--- src/rtl/jt900h_prefetch.sv ---
// Instruction prefetch queue for the jt900h core.
// Fetches little-endian 16-bit words from RAM ahead of the program counter,
// keeps them in a circular byte queue, and presents the oldest four bytes
// to the decoder. A flush restarts fetching at any byte address, odd included.
//
// RAM handshake: ram_cs is a registered request that stays high with
// ram_addr stable until a cen edge samples ram_ok=1. That edge captures
// ram_dout and completes the transfer. Dropping ram_cs without ram_ok, as
// happens on a flush, abandons the request.
module jt900h_prefetch #(
    parameter int DEPTH = 8
) (
    input  logic        clk,
    input  logic        rst_n,
    input  logic        cen,
    input  logic        flush,
    input  logic [23:0] flush_addr,
    input  logic [2:0]  fetched,
    output logic [23:0] ram_addr,
    output logic        ram_cs,
    input  logic [15:0] ram_dout,
    input  logic        ram_ok,
    output logic [31:0] op,
    output logic [3:0]  avail,
    output logic        op_ok,
    output logic [23:0] pc
);

    localparam int AW = $clog2(DEPTH);
    localparam int CW = $clog2(DEPTH + 1);
    localparam logic [CW-1:0] DEPTH_C = CW'(DEPTH);

    typedef enum logic {
        IDLE = 1'b0,
        REQ  = 1'b1
    } state_t;

    state_t          state, state_nx;
    logic [7:0]      mem [DEPTH];
    logic [AW-1:0]   rd, wr;
    logic [CW-1:0]   cnt, cnt_nx;
    logic [23:0]     faddr, faddr_nx;
    logic [CW-1:0]   deq;
    logic [1:0]      enq;
    logic            cap;
    logic [CW-1:0]   space_now, space_nx;
    logic            room_now, room_nx;

    assign ram_addr = {faddr[23:1], 1'b0};
    assign ram_cs   = (state == REQ);
    assign avail    = 4'(cnt);
    assign op_ok    = (cnt >= CW'(4));

    // Next-state, consume clamp and fill accounting.
    always_comb begin
        deq       = (CW'(fetched) > cnt) ? cnt : CW'(fetched);
        cap       = (state == REQ) && ram_ok;
        enq       = 2'd0;
        if (cap) enq = faddr[0] ? 2'd1 : 2'd2;
        cnt_nx    = cnt + CW'(enq) - deq;
        faddr_nx  = faddr + 24'(enq);
        space_now = DEPTH_C - cnt;
        space_nx  = DEPTH_C - cnt_nx;
        // An odd fetch address only needs room for the upper byte.
        room_now  = faddr[0]    ? (space_now >= CW'(1)) : (space_now >= CW'(2));
        room_nx   = faddr_nx[0] ? (space_nx  >= CW'(1)) : (space_nx  >= CW'(2));
        state_nx  = state;
        case (state)
            IDLE: if (room_now) state_nx = REQ;
            REQ:  if (cap) state_nx = room_nx ? REQ : IDLE;
            default: state_nx = IDLE;
        endcase
        if (flush) state_nx = IDLE;
    end

    // State, pointers, counters and addresses; flush overrides everything.
    always_ff @(posedge clk or negedge rst_n) begin
        if (!rst_n) begin
            state <= IDLE;
            rd    <= '0;
            wr    <= '0;
            cnt   <= '0;
            pc    <= '0;
            faddr <= '0;
        end else if (cen) begin
            state <= state_nx;
            if (flush) begin
                rd    <= '0;
                wr    <= '0;
                cnt   <= '0;
                pc    <= flush_addr;
                faddr <= flush_addr;
            end else begin
                rd    <= rd + AW'(deq);
                wr    <= wr + AW'(enq);
                pc    <= pc + 24'(deq);
                cnt   <= cnt_nx;
                faddr <= faddr_nx;
            end
        end
    end

    // Byte storage; contents are don't-care until counted valid.
    always_ff @(posedge clk) begin
        if (cen && !flush && cap) begin
            if (faddr[0]) begin
                mem[wr] <= ram_dout[15:8];
            end else begin
                mem[wr]         <= ram_dout[7:0];
                mem[wr + AW'(1)] <= ram_dout[15:8];
            end
        end
    end

    // Head bytes, zeroed at and beyond the valid count.
    always_comb begin
        op = '0;
        for (int i = 0; i < 4; i++) begin
            if (CW'(i) < cnt) op[8*i +: 8] = mem[rd + AW'(i)];
        end
    end

endmodule

--- config.mk ---
export PLATFORM = asap7
export DESIGN_NAME = jt900h_prefetch
export DESIGN_NICKNAME = d
export VERILOG_FILES = /design/src/rtl/jt900h_prefetch.sv
export SDC_FILE = /design/constraint.sdc
export NUM_CORES = 1
export LEC_CHECK = 0
export BUFFER_PORTS_ARGS = -buffer_cell BUFx2_ASAP7_75t_R
export CELL_PAD_IN_SITES_DETAIL_PLACEMENT = 1
export CELL_PAD_IN_SITES_GLOBAL_PLACEMENT = 2
export CORE_MARGIN = 2
export CORE_UTILIZATION = 34
export CORNER = BC
export DETAILED_ROUTE_END_ITERATION = 10
export PLACE_DENSITY = 0.84
export SLEW_MARGIN = 5
export SYNTH_ARGS = -nofsm -noshare
export SYNTH_HDL_FRONTEND = slang
export SYNTH_SLANG_ARGS = --single-unit
--- constraint.sdc ---
# times in ps, capacitances in fF
create_clock -name clk -period 380 [get_ports clk]
set_input_delay 76 -clock clk [delete_from_list [all_inputs] [get_ports clk]]
set_output_delay 76 -clock clk [all_outputs]
set_load 10 [all_outputs]
--- asap7_excerpts/config.mk ---
# From asap7/config.mk (excerpt)
# The design's config.mk overrides what is set with ?=.
export DONT_USE_CELLS          = *x1p*_ASAP7* *xp*_ASAP7*
export DONT_USE_CELLS          += SDF* ICG*
export IO_PLACER_H             ?= M4
export IO_PLACER_V             ?= M5
export PLACE_DENSITY ?= 0.60
export MIN_ROUTING_LAYER       ?= M2
export MIN_CLK_ROUTING_LAYER   ?= M4
export MAX_ROUTING_LAYER       ?= M7
--- asap7_excerpts/tech.lef ---
# From asap7/lef/asap7_tech_1x_201209.lef (excerpt)
LAYER M1
  TYPE ROUTING ;
  DIRECTION VERTICAL ;
  PITCH 0.036 ;
  WIDTH 0.018 ;
END M1
LAYER M2
  TYPE ROUTING ;
  DIRECTION HORIZONTAL ;
  WIDTH 0.018 ;
  PITCH 0.045 0.036 ;
END M2
LAYER M3
  TYPE ROUTING ;
  DIRECTION VERTICAL ;
  PITCH 0.036 ;
  WIDTH 0.018 ;
END M3
LAYER M4
  TYPE ROUTING ;
  DIRECTION HORIZONTAL ;
  PITCH 0.048 ;
  WIDTH 0.024 ;
END M4
LAYER M5
  TYPE ROUTING ;
  DIRECTION VERTICAL ;
  PITCH 0.048 ;
  WIDTH 0.024 ;
END M5
LAYER M6
  TYPE ROUTING ;
  DIRECTION HORIZONTAL ;
  PITCH 0.064 ;
  WIDTH 0.032 ;
END M6
LAYER M7
  TYPE ROUTING ;
  DIRECTION VERTICAL ;
  PITCH 0.064 ;
  WIDTH 0.032 ;
  TYPE ROUTING ;
  DIRECTION VERTICAL ;
END M7
# From asap7/lef/asap7sc7p5t_28_R_1x_220121a.lef (excerpt)
SITE asap7sc7p5t
  CLASS CORE ;
  SIZE 0.054 BY 0.270 ;
END asap7sc7p5t
--- asap7_excerpts/setRC.tcl ---
# From asap7/setRC.tcl (excerpt)
# Resistance in kohm and capacitance in fF, per um of wire. Final timing uses extracted values instead.
set_layer_rc -layer M2 -resistance 4.62311E-02 -capacitance 1.84542E-01
set_layer_rc -layer M3 -resistance 3.63251E-02 -capacitance 1.53955E-01
set_layer_rc -layer M4 -resistance 2.03083E-02 -capacitance 1.89434E-01
set_layer_rc -layer M5 -resistance 1.93005E-02 -capacitance 1.71593E-01
set_layer_rc -layer M6 -resistance 1.18619E-02 -capacitance 1.76146E-01
set_layer_rc -layer M7 -resistance 1.25311E-02 -capacitance 1.47030E-01
set_wire_rc -signal -resistance 3.23151E-02 -capacitance 1.73323E-01
set_wire_rc -clock -resistance 5.13971E-02 -capacitance 1.44549E-01
--- asap7_excerpts/cells.lib ---
/* An excerpt, not the whole library; the values are those that the flow read. It holds, for a
   selection of cell families, the type with the most instances after synthesis (run 1). Some cells
   of the worst setup path after synthesis (run 1) are included. Delay tables are given for some
   arcs of that path. Where several tables fit an arc's edges, the slowest sets its delay; tables
   that set no delay on this path are left out. All files have the units and conditions of the
   first. Everything else is left out. */
/* asap7/lib/NLDM/asap7sc7p5t_AO_RVT_FF_nldm_211120.lib.gz */
library (asap7sc7p5t_AO_RVT_FF_nldm_211120) {
  delay_model : table_lookup;
  capacitive_load_unit (1,ff);
  leakage_power_unit : "1pW";
  time_unit : "1ps";
  voltage_unit : "1V";
  nom_temperature : 0;
  nom_voltage : 0.77;
  operating_conditions (PVT_0P77V_0C) {
    process : 1;
    temperature : 0;
    voltage : 0.77;
  }
  lu_table_template (delay_template_7x7_x1) {
    variable_1 : input_net_transition;
    variable_2 : total_output_net_capacitance;
  }
  cell (AO21x1_ASAP7_75t_R) {
    area : 0.08748;
    leakage_power () {
      value : 82.0151;
    }
    pin (Y) {
      direction : output;
      function : "(A1 * A2) + (B)";
      max_capacitance : 46.08;
      timing () {
        related_pin : "A1";
        timing_sense : positive_unate;
        timing_type : combinational;
        cell_fall (delay_template_7x7_x1) {
          index_1 ("5, 10, 20, 40, 80, 160, 320");
          index_2 ("0.72, 1.44, 2.88, 5.76, 11.52, 23.04, 46.08");
          values ( \
            "14.2571, 16.4411, 20.2241, 27.1479, 40.5492, 67.1766, 120.356", \
            "15.7496, 17.9323, 21.7202, 28.649, 42.0583, 68.6894, 121.87", \
            "18.6259, 20.8265, 24.6215, 31.5558, 44.9752, 71.6158, 124.8", \
            "22.8343, 25.0844, 28.9883, 36.0342, 49.4996, 76.1285, 129.303", \
            "28.8652, 31.261, 35.103, 42.2648, 55.7363, 82.5066, 135.692", \
            "37.7409, 40.306, 44.4185, 51.5643, 65.0574, 91.8543, 145.171", \
            "51.3679, 54.197, 58.655, 65.942, 79.5256, 106.239, 159.547" \
          );
        }
      }
    }
    pin (A1) {
      direction : input;
      capacitance : 0.620008;
      rise_capacitance : 0.620008;
      fall_capacitance : 0.611597;
    }
    pin (A2) {
      direction : input;
      capacitance : 0.634173;
      rise_capacitance : 0.634173;
      fall_capacitance : 0.634001;
    }
    pin (B) {
      direction : input;
      capacitance : 0.634463;
      rise_capacitance : 0.626818;
      fall_capacitance : 0.634463;
    }
  }
}
/* asap7/lib/NLDM/asap7sc7p5t_INVBUF_RVT_FF_nldm_220122.lib.gz */
library (asap7sc7p5t_INVBUF_RVT_FF_nldm_211120) {
  cell (BUFx2_ASAP7_75t_R) {
    area : 0.0729;
    leakage_power () {
      value : 86.9786;
    }
    pin (Y) {
      direction : output;
      function : "A";
      max_capacitance : 92.16;
    }
    pin (A) {
      direction : input;
      capacitance : 0.577042;
      rise_capacitance : 0.577042;
      fall_capacitance : 0.576706;
    }
  }
  cell (INVx1_ASAP7_75t_R) {
    area : 0.04374;
    leakage_power () {
      value : 32.6162;
    }
    pin (Y) {
      direction : output;
      function : "!A";
      max_capacitance : 46.08;
    }
    pin (A) {
      direction : input;
      capacitance : 0.683716;
      rise_capacitance : 0.683678;
      fall_capacitance : 0.683716;
    }
  }
}
/* asap7/lib/NLDM/asap7sc7p5t_OA_RVT_FF_nldm_211120.lib.gz */
library (asap7sc7p5t_OA_RVT_FF_nldm_211120) {
  lu_table_template (delay_template_7x7_x1) {
    variable_1 : input_net_transition;
    variable_2 : total_output_net_capacitance;
  }
  cell (OA211x2_ASAP7_75t_R) {
    area : 0.11664;
    pin (Y) {
      direction : output;
      function : "(A1 * B * C) + (A2 * B * C)";
      max_capacitance : 92.16;
      timing () {
        related_pin : "C";
        timing_sense : positive_unate;
        timing_type : combinational;
        when : "(A1 * A2 * B)";
        cell_fall (delay_template_7x7_x1) {
          index_1 ("5, 10, 20, 40, 80, 160, 320");
          index_2 ("1.44, 2.88, 5.76, 11.52, 23.04, 46.08, 92.16");
          values ( \
            "27.1437, 30.0481, 34.6625, 42.3958, 56.3538, 83.3534, 137.074", \
            "28.6706, 31.5883, 36.2155, 43.9349, 57.895, 84.929, 138.605", \
            "31.9513, 34.8739, 39.486, 47.2416, 61.2327, 88.2592, 141.959", \
            "39.046, 41.9706, 46.5695, 54.2892, 68.2576, 95.2904, 148.977", \
            "51.105, 54.2167, 59.0118, 66.8086, 80.8461, 107.709, 161.442", \
            "68.6112, 72.0345, 77.2663, 85.5249, 99.8177, 126.838, 180.398", \
            "94.7547, 98.6063, 104.514, 113.382, 128.08, 155.176, 208.584" \
          );
        }
      }
    }
    pin (A1) {
      direction : input;
      capacitance : 0.541166;
      rise_capacitance : 0.536639;
      fall_capacitance : 0.541166;
    }
    pin (A2) {
      direction : input;
      capacitance : 0.570419;
      rise_capacitance : 0.570067;
      fall_capacitance : 0.570419;
    }
    pin (B) {
      direction : input;
      capacitance : 0.437017;
      rise_capacitance : 0.437017;
      fall_capacitance : 0.430291;
    }
    pin (C) {
      direction : input;
      capacitance : 0.447261;
      rise_capacitance : 0.447261;
      fall_capacitance : 0.439142;
    }
  }
}
/* asap7/lib/NLDM/asap7sc7p5t_SIMPLE_RVT_FF_nldm_211120.lib.gz */
library (asap7sc7p5t_SIMPLE_RVT_FF_nldm_250407) {
  lu_table_template (delay_template_7x7) {
    variable_1 : input_net_transition;
    variable_2 : total_output_net_capacitance;
  }
  cell (XNOR2x2_ASAP7_75t_R) {
    area : 0.16038;
    pin (Y) {
      direction : output;
      function : "(A * B) + (!A * !B)";
      max_capacitance : 92.16;
      timing () {
        related_pin : "A";
        timing_sense : non_unate;
        timing_type : combinational;
        cell_rise (delay_template_7x7) {
          index_1 ("5, 10, 20, 40, 80, 160, 320");
          index_2 ("1.44, 2.88, 5.76, 11.52, 23.04, 46.08, 92.16");
          values ( \
            "20.7353, 23.0027, 27.0735, 34.8093, 50.057, 80.4482, 141.163", \
            "21.8907, 24.1635, 28.2302, 35.9698, 51.2082, 81.6053, 142.325", \
            "23.9129, 26.1828, 30.26, 37.9975, 53.2424, 83.6396, 144.36", \
            "26.8231, 29.0927, 33.1683, 40.911, 56.1569, 86.5518, 147.274", \
            "31.0096, 33.2846, 37.3655, 45.1078, 60.3724, 90.7595, 151.457", \
            "37.1066, 39.3993, 43.4907, 51.2607, 66.5124, 96.9251, 157.647", \
            "45.9423, 48.2674, 52.3752, 60.1464, 75.4276, 105.762, 166.506" \
          );
        }
      }
    }
    pin (A) {
      direction : input;
      capacitance : 1.08224;
      rise_capacitance : 1.07583;
      fall_capacitance : 1.08224;
    }
    pin (B) {
      direction : input;
      capacitance : 1.01434;
      rise_capacitance : 1.01434;
      fall_capacitance : 0.918217;
    }
  }
}
* Word level (Yosys, flattened, before mapping)
Memory sizes are Yosys's and may differ from the RTL's.
Index checks and enable logic that the tools add are counted.
** Storage, ports and cells
- Register bits :: 59
- Bits in writable memories :: 64
- Input port bits :: 48
- Output and inout bits :: 86
- Logic and storage cells :: 61
- Memories :: 1
** Cells by class
- Add/subtract/negate cells :: 12
- $lt $le $gt $ge :: 10
- Multiplexer cells :: 26
- Bitwise operators :: 2
- Reduce and logical (&&, ||, !) cells :: 4
** Memories
- mem :: depth 8, width 8, read ports 4, clocked after memory_dff 0, wr ports 2, RTL line 39 : logic [7:0] mem [DEPTH];
** Operators by type and width (number)
- $mux W24 :: 2
- $mux W8 :: 5
- $add A24 B2 Y24 :: 1
- $add A24 B4 Y24 :: 1
- $mux W1 :: 12
- $ge A4 B1 Y1 const B :: 2
- $ge A4 B2 Y1 const B :: 2
- $lt A1 B4 Y1 const A :: 2
- $lt A2 B4 Y1 const A :: 2
- $mux W4 :: 2
- $sub A4 B4 Y4 const A :: 2
- $add A3 B1 Y3 const B :: 2
- $add A3 B2 Y3 const B :: 2
- $mux W3 :: 2
- $add A4 B2 Y4 :: 1
- $ge A4 B3 Y1 const B :: 1
- $gt A3 B4 Y1 :: 1
- $mux W2 :: 2
- $sub A4 B4 Y4 :: 1
- $add A3 B2 Y3 :: 1
- $add A3 B3 Y3 :: 1
- $logic_and A1 B1 Y1 :: 3
- $pmux W1 S2 :: 1
- $logic_not A1 Y1 :: 1
- other kinds (2) :: 2

* Depth between registers and ports, before layout
Gate-level depths: netlist (run 1).
- Depth in word-level cells :: 11
- Gate-level depth with buffers :: 16
- Gate-level depth less buffers :: 14

* Worst setup path after synthesis (run 1)
No wires, ideal clock.
- Path kind :: input to register
- Start :: input port fetched[2]
- End :: register state, in the netlist ram_cs
- Setup time :: 6.1 ps
- Data arrival time :: 371.4 ps
- Required time :: 373.9 ps
- Path slack :: 2.5 ps
- Stages :: 16
- Buffers on the path :: 2
- Cells stage by stage :: BUFx6f XNOR2x1 OR4x1 OA211x2 BUFx6f XNOR2x2 NOR2x1 FAx1 FAx1 XNOR2x2 XNOR2x2 INVx1 AND3x1 NAND2x1 AO21x1 AO32x1
** Between the ends
- Longest elaborated chain between the ends :: 10
- Elaborated cells between the ends (all ways) :: 11
- Classes of those cells :: add/sub (2); order compare (3); mux (6)
** Ends and longest elaborated chain
- start, declared :: RTL line 18 : input logic [2:0] fetched,
- $gt A3 B4 Y1 :: RTL line 56 : deq = (CW'(fetched) > cnt) ? cnt : CW'(fetched);
- $mux W4 (*) :: RTL line 56
- $sub A4 B4 Y4 (*) :: RTL line 60 : cnt_nx = cnt + CW'(enq) - deq;
- $sub A4 B4 Y4 (*) :: RTL line 63 : space_nx = DEPTH_C - cnt_nx;
- $ge A4 B2 Y1 or $ge A4 B1 Y1 (tied branches) :: RTL line 66 : room_nx = faddr_nx[0] ? (space_nx >= CW'(1)) : (space_nx >= CW'(2));
- $mux W1 (*) :: RTL line 66
- $mux W1 (*) (2 in series) :: RTL line 70 : REQ: if (cap) state_nx = room_nx ? REQ : IDLE;
- $pmux W1 S2 (*) :: RTL line 68 : case (state)
- $mux W1 (*) :: RTL line 73 : if (flush) state_nx = IDLE;
- end signal, assigned :: RTL line 86 : state <= state_nx;
- end, declared :: RTL line 38 : state_t state, state_nx;
Every way passes the cells marked *; elsewhere a longest branch is shown, timed or not.
A chain may end at the register's enable or synchronous reset.

* Final worst setup path (run 1)
- Start :: register rd[0]
- End :: output port op[18]
** Between the ends
- Longest elaborated chain between the ends :: 3
** Ends and longest elaborated chain
- start, declared :: RTL line 40 : logic [AW-1:0] rd, wr;
- start signal, assigned :: RTL line 94 : rd <= rd + AW'(deq);
- $add A3 B2 Y3 :: RTL line 119 : if (CW'(i) < cnt) op[8*i +: 8] = mem[rd + AW'(i)];
- $mem_v2 Z8 W8
- $mux W8 :: RTL line 119
- end, declared :: RTL line 23 : output logic [31:0] op,
No other way between the ends.

* Use of the excerpt's cells after synthesis (run 1)
** Cells by type
- AO21x1 :: number 141, area 12.335 µm²
- INVx1 :: number 133, area 5.817 µm²
- BUFx2 :: number 106, area 7.727 µm²
- OA211x2 :: number 76, area 8.865 µm²
- XNOR2x2 :: number 14, area 2.245 µm²
- other types (35) :: number 680, area 100.150 µm²
- all cells :: number 1150, area 137.139 µm²

* Worst setup path after synthesis (run 1), arc by arc
No wires, ideal clock.
** Start of the path
- Path kind :: input to register
- Input arrival :: 76.0 ps
** Arc by arc
- BUFx6f :: timing arc A -> Y, edges fall -> fall, slew at the input 0.0 ps, fanout 9, load 7.62 fF, cell delay 12.5 ps
- XNOR2x1 :: timing arc B -> Y, edges fall -> fall, slew at the input 9.8 ps, fanout 4, load 3.22 fF, cell delay 20.0 ps
- OR4x1 :: timing arc C -> Y, edges fall -> fall, slew at the input 19.6 ps, fanout 1, load 0.44 fF, cell delay 26.5 ps
- OA211x2 :: timing arc C -> Y, edges fall -> fall, slew at the input 8.9 ps, fanout 1, load 1.33 fF, cell delay 28.1 ps
- BUFx6f :: timing arc A -> Y, edges fall -> fall, slew at the input 11.0 ps, fanout 8, load 6.46 fF, cell delay 15.6 ps
- XNOR2x2 :: timing arc A -> Y, edges fall -> rise, slew at the input 8.9 ps, fanout 2, load 2.12 fF, cell delay 22.7 ps
- NOR2x1 :: timing arc B -> Y, edges rise -> fall, slew at the input 11.0 ps, fanout 1, load 1.65 fF, cell delay 9.8 ps
- FAx1 :: timing arc CI -> CON, edges fall -> rise, slew at the input 14.4 ps, fanout 1, load 2.04 fF, cell delay 23.4 ps
- FAx1 :: timing arc A -> CON, edges rise -> fall, slew at the input 39.3 ps, fanout 1, load 0.92 fF, cell delay 17.9 ps
- XNOR2x2 :: timing arc B -> Y, edges fall -> rise, slew at the input 24.0 ps, fanout 1, load 1.01 fF, cell delay 24.4 ps
- XNOR2x2 :: timing arc B -> Y, edges rise -> fall, slew at the input 8.1 ps, fanout 1, load 0.68 fF, cell delay 24.0 ps
- INVx1 :: timing arc A -> Y, edges fall -> rise, slew at the input 6.7 ps, fanout 3, load 1.71 fF, cell delay 8.4 ps
- AND3x1 :: timing arc C -> Y, edges rise -> rise, slew at the input 12.2 ps, fanout 1, load 1.08 fF, cell delay 19.4 ps
- NAND2x1 :: timing arc A -> Y, edges rise -> fall, slew at the input 11.8 ps, fanout 1, load 0.61 fF, cell delay 6.5 ps
- AO21x1 :: timing arc A1 -> Y, edges fall -> fall, slew at the input 7.7 ps, fanout 1, load 0.51 fF, cell delay 14.4 ps
- AO32x1 :: timing arc A3 -> Y, edges fall -> fall, slew at the input 6.7 ps, fanout 1, load 0.62 fF, cell delay 21.9 ps
** End of the path
- Data arrival time :: 371.4 ps
- Required time :: 373.9 ps
- Path slack :: 2.5 ps

==> flow_metrics.tcl, run 1 <==
set metrics [dict create \
    finalSetupViolCount 0 \
    layout-drive-gt1-share 0.3218 \
    port_buffers 132 \
    whs_path_depth 3 \
    synthTopCellsByArea "DFFASRHQNx1 (16%), DFFHQNx1 (14%), AO21x1 (9.0%)" \
    tightest_slew_ps 216.9 \
    postPlaceCellArea_um2 147.2 \
    r2r_cells 14 \
    worstSetupStartpointType "flip-flop" \
    slew_viol_final 0 \
    syn_area_um2 137.1 \
    ir_worst_vdd_uv 10020 \
    gp_congestion 0.5883 \
    power_leakage_nw 89.02 \
    drc 0 \
    cp.arrival_ps 297 \
    die_area_um2 580.0 \
    async_flop_share 0.4797 \
    cts_tree "done" \
    wirelength_mm 4.264 \
    grt_max_degree 62 \
    finalHoldViolations 0 \
    critPathKind "flip-flop to output port" \
    status "finished, final reports clean" \
    viasPerCell 8.190 \
    synth_top_area_cell "DFFASRHQNx1" \
    worstHoldPathType "input pin to flip-flop" \
    stdcell_area_um2 154.7 \
    fin_tns_setup_ps 0 \
    grtUsageTotal 0.08484 \
    cap_violations 0 \
    cts_buffers 17 \
    max-slew-margin-rel 0.3223 \
    fill_cells 2510 \
    grt_pass1_vias 10490 \
    multi_input_area_um2 82.33 \
    ys_ff_latch 123 \
    n_antenna_cell 0 \
    syn_area_per_cell_um2 0.1193 \
    grt_setup_unrepaired "false" \
    fp.dieW_um 24.08 \
    fp-row-count 73 \
    critPathCaptureType "output port" \
    fin_util 0.3929 \
    finalClockSkew_ps 9.310 \
    ys.flop_type "DFFHQNx1" \
    core_um2 393.8 \
    finalCritPeriodShare 0.9823 \
    cts_max_level 4 \
    required_ps 304 \
    vias 11810 \
    yosysWarnings 1 \
    wl_per_cell_um 2.957 \
    root_buffer "BUFx4" \
    initial_core_util 0.3482 \
    drt_pass1_iterations 6 \
    synth-seq-area-share 0.2992 \
    p_per_area_nw_per_um2 25470 \
    ys_types 40 \
    drtIter0Drc 398 \
    syn_inst 1150 \
    final-seq-area_um2 41.03 \
    dp_hpwl_mm 3.181 \
    cts_max_path_buffers 2 \
    finish.net_count 1335 \
    die_height_um 24.08 \
    insertion_delay_ps 67 \
    timing.fmax_ghz 2.679 \
    grt_pass1_wl_mm 6.253 \
    clock-sinks 123 \
    ant_nets 0 \
    clk_pin_slew_worst_paths_ps 12 \
    io_pins 134 \
    area_delta_synth_final_pct 12.81 \
    cts_hold_buf 0 \
    overflow 0 \
    synth_top_area_share 0.1631 \
    min_period_ps 373.3 \
    cp_max_fo 50 \
]
path summary, 6_finish.rpt:
check,startpoint,end,slack (ps)
max in group asynchronous,rst_n,rd[0],284
setup / recovery,rd[0],op[18],7
setup reg to reg,avail[3],ram_cs,30
min in group asynchronous,rst_n,pc[13],47
hold reg to reg,mem[6][2],mem[6][2],37
hold / removal,flush_addr[8],faddr[8],19
layout make-up:
cell class,count,share of cell area
flip-flops and latches,123,0.2652
repair buffers,165,0.08548
clock inverters,5,0.002356
tie cells,60,0.01696
multi-input cells,782,0.5322
clock buffers,27,0.03195
well taps,146,0.02752
inverters,134,0.03836
stage by stage:
step / total power [W] / hold WS (ps) / setup WS, ps / std cells
6_report: 0.003940 / 19.40 / 6.716 / 1442
5_1_grt: 0.004058 / 18.01 / 1.180 / 1442
4_1_cts: 0.003883 / 22.16 / 0.1857 / 1436
3_5_place_dp: 0.003273 / 36.77 / 6.091 / 1397
3_3_place_gp: 0.003256 / 36.17 / 8.383 / 1397
2_1_floorplan: 0.002894 / 35.16 / 2.546 / 1208
power by group:
group	leakage (nW)	switching, W	internal [W]	total, W
Combinational	68.2	0.00152	0.00109	0.00261
Sequential	16.0	0.000128	0.000622	0.000750
Clock	4.84	0.000214	0.000363	0.000577
Total	89.0	0.00186	0.00208	0.00394
synth_stat cells (9+ instances only):
master,n
DFFHQNx1,64
OR4x1,22
OR5x1,14
NOR2x1,59
OR3x1,45
XNOR2x2,14
AO22x1,23
AO21x1,141
AND3x1,25
OAI22x1,9
OR2x2,21
AO221x1,23
INVx1,133
BUFx2,106
AO222x2,13
AND2x2,41
AOI21x1,30
OA211x2,76
DFFASRHQNx1,59
AO32x1,35
AND4x1,14
OAI21x1,20
NAND2x1,79
OA21x2,41
timing repair:
item                       4_1_cts  5_1_grt
setup endpoints to repair       25       27
pin swaps                        1        4
cloned                           1        4
resized for setup                8       18
setup buffers                    6        2
state kept, by name, summed over array words and instances (netlist names):
name    flops
mem        64
faddr      24
pc         24
avail       4
rd          3
wr          3
ram_cs      1
cell families (layout without fill, tap and decap cells):
| logic type | count (synthesis) | count (layout) | share of synthesized area |
|---|---|---|---|
| AOI/OAI and AO/OA | 426 | 426 | 0.3468 |
| and+or+nand+nor | 329 | 329 | 0.2195 |
| buffers and inverters | 247 | 331 | 0.1054 |
| DFF | 123 | 123 | 0.2992 |
| xor gates and xnor gates | 19 | 23 | 0.02254 |
| adders and majority gates | 4 | 4 | 0.005954 |
| other | 2 | 60 | 0.0006379 |
cells in the final DEF, fill, tap and decap left out, types with 4 or more instances in the layout:
master	instances
OR5x1	14
FAx1	4
AO221x1	23
AND4x1	14
AO21x1	140
NOR2x1	59
AOI22x1	7
BUFx3	34
OA211x2	76
OAI21x1	20
AO22x1	23
AND2x2	40
AO32x1	35
XNOR2x2	15
BUFx2	126
INVx1	129
INVx3	5
AND3x1	25
BUFx4f	7
XNOR2x1	5
OR2x2	21
DFFASRHQNx1	59
AOI21x1	30
INVx2	5
OR3x1	45
DFFHQNx1	64
AO222x2	13
BUFx10	18
TIEHIx1	59
OA21x2	41
OR4x1	22
OAI22x1	9
NAND2x1	79
AND5x1	6
routing by layer:
| metal | global-route usage | wire (µm) |
|---|---|---|
| M7 | 0 | 0 |
| M6 | 0 | 0 |
| M5 | 0.02124 | 109 |
| M4 | 0.02808 | 501 |
| M3 | 0.1571 | 1943 |
| M2 | 0.2084 | 1709 |
worst max-delay path: stages, from the launching register on:
cell	delay (ps)
DFFASRHQNx1	48
BUFx3	22
BUFx12f	18
NOR2x1	17
AO21x1	19
AO21x1	19
AO222x2	33
AND2x2	15
BUFx3	20
No activity file was read; power rests on OpenSTA's default activity.
==> run 2, diff against run 1 <==
- PLACE_DENSITY: 0.84 -> 0.82
==> flow_metrics.tcl, run 2 (synthesis gave the netlist of run 1 again) <==
set metrics [dict create \
    status "finished, final reports clean" \
    r2r-start "avail[3]" \
    critPathKind "flip-flop to output port" \
    gr-usage-m4 0.02610 \
    area_delta_synth_final_pct 12.24 \
    cts_max_level 4 \
    cts_buffers 17 \
    stdcell_area_um2 153.9 \
    fp-row-count 73 \
    layout-drive-gt1-share 0.3176 \
    global_route.peak_usage_layer "M2" \
    clock-sinks 123 \
    reg_top3 "mem x64, faddr x24, pc x24" \
    r2r_cells 14 \
    timing.fmax_ghz 2.678 \
    r2r_end "ram_cs" \
    worstHoldPathType "input pin to flip-flop" \
    slowest_delay_ps 58 \
    crit_chain "XOR2x2 -> OA211x2 -> OR3x1 -> OA211x2 -> BUFx2" \
    worstSetupStartpointType "flip-flop" \
    overflow 0 \
    largest_reg_flops 64 \
    clk_pin_slew_worst_paths_ps 11 \
    root_buffer "BUFx4" \
    postPlaceCellArea_um2 147.2 \
    required_ps 304 \
    power_leakage_nw 88.25 \
    worst-path-buf-inv 1 \
    drtIter0Drc 345 \
    gp_congestion 0.5777 \
    min_period_ps 373.4 \
    setup_ws_ps 6.604 \
    total_power_w 0.003888 \
    critPathCapture "op[10]" \
    m3_usage 0.1496 \
    finalClockSkew_ps 4.750 \
    cp.arrival_ps 297 \
    cts_tree "done" \
    port_buffers 132 \
    insertion_delay_ps 64 \
    r2r_slack_ps 32 \
    io_pins 134 \
    grt_pass1_vias 10250 \
    setup.worst_path.start "rd[1]" \
    max-slew-margin-rel 0.2816 \
    cp_max_fo 26 \
    multi_input_area_um2 81.93 \
    finalSetupViolCount 0 \
    fill_cells 2488 \
    grt_max_degree 71 \
    slowest_stage "DFFASRHQNx1" \
    grt_setup_unrepaired "true" \
    fin_hold_ws_ps 25.59 \
    viasPerCell 8.248 \
    top_register "mem" \
    layout_commonest_cell "AO21x1" \
    cpLargestDelayFamily "compound AO/OA/AOI/OAI gates" \
    cts_max_path_buffers 2 \
    cap_violations 0 \
    slew_viol_final 0 \
    ir_worst_vdd_uv 9850 \
    dp_slack_ps 4.486 \
    vias 11850 \
    n_antenna_cell 0 \
    finalHoldViolations 0 \
    wl_per_cell_um 2.871 \
    finalCritPeriodShare 0.9826 \
    finish.net_count 1331 \
    tightest_slew_ps 229.9 \
    crit_top_cell "OA211x2" \
    fp.dieW_um 24.08 \
    fin_tns_setup_ps 0 \
    final-seq-area_um2 41.03 \
    p_per_area_nw_per_um2 25260 \
    drt_pass1_iterations 6 \
    dp_hpwl_mm 3.150 \
    wirelength_mm 4.125 \
    final_cell_mix "AO21x1 (141), INVx1 (131), BUFx2 (128)" \
    path_depth 5 \
    grt_pass1_wl_mm 6.133 \
    grtUsageTotal 0.08275 \
    die_area_um2 580.0 \
    die_height_um 24.08 \
    drc 0 \
    critPathCaptureType "output port" \
    core_um2 393.8 \
    m2_usage 0.2091 \
    initial_core_util 0.3482 \
    ant_nets 0 \
]
run 2: cell count changes in the layout (fill, tap and decap cells not counted), moves of 2 or more:
cell	before	now
BUFx2	126	128
INVx1	129	131
INVx2	5	3
BUFx4f	7	4
run 2: worst min-delay path by stage:
stage,from,to,slack (ps),cells after the start
after floorplan,mem[0][5],mem[0][5],35,1
after global placement,mem[2][2],mem[2][2],36,1
after detailed placement,mem[2][2],mem[2][2],36,1
after CTS,flush_addr[8],faddr[8],23,3
after global routing,flush_addr[8],faddr[8],23,3
final,flush_addr[8],faddr[8],26,3
run 2: final cells by class:
class                      instances  share of cell area
inverter                         134             0.03836
tie                               60             0.01705
clock buffer                      27             0.03315
clock inverter                     4            0.001894
timing repair buffer             163             0.08307
sequential                       123              0.2666
tap                              146             0.02766
multi-input combinational        780              0.5323
run 2: what timing repair did:
item / in CTS / in global routing
resized for setup: 5 / 6
endpoints found under the setup margin: 23 / 18
pin swaps: 1 / 0
cloned: 1 / 1
hold buffers: 0 / 0
setup buffers: 3 / 4
run 2: worst min-delay path, delay by kind of cell:
kind	cells	cell delay, ps
AO/OA/AOI/OAI	2	13
buffers and inverters	1	12
run 2: metal layers:
metal	part of all wire	routed length [µm]
M6	0	0
M2	0.44	1802
M3	0.44	1833
M7	0	0
M5	0.030	122
M4	0.089	367
run 2: power by group:
part | switching [W] | leakage (nW) | internal [W]
Sequential | 0.000128 | 16.0 | 0.000622
Combinational | 0.00150 | 67.3 | 0.00106
Clock | 0.000209 | 4.98 | 0.000374
Total | 0.00183 | 88.2 | 0.00205
run 2: per-stage QoR:
step	std cells	util
finish	1437	0.3909
global route	1437	0.3909
CTS	1432	0.3893
detailed placement	1397	0.3738
global placement	1397	0.3738
floorplan	1208	-
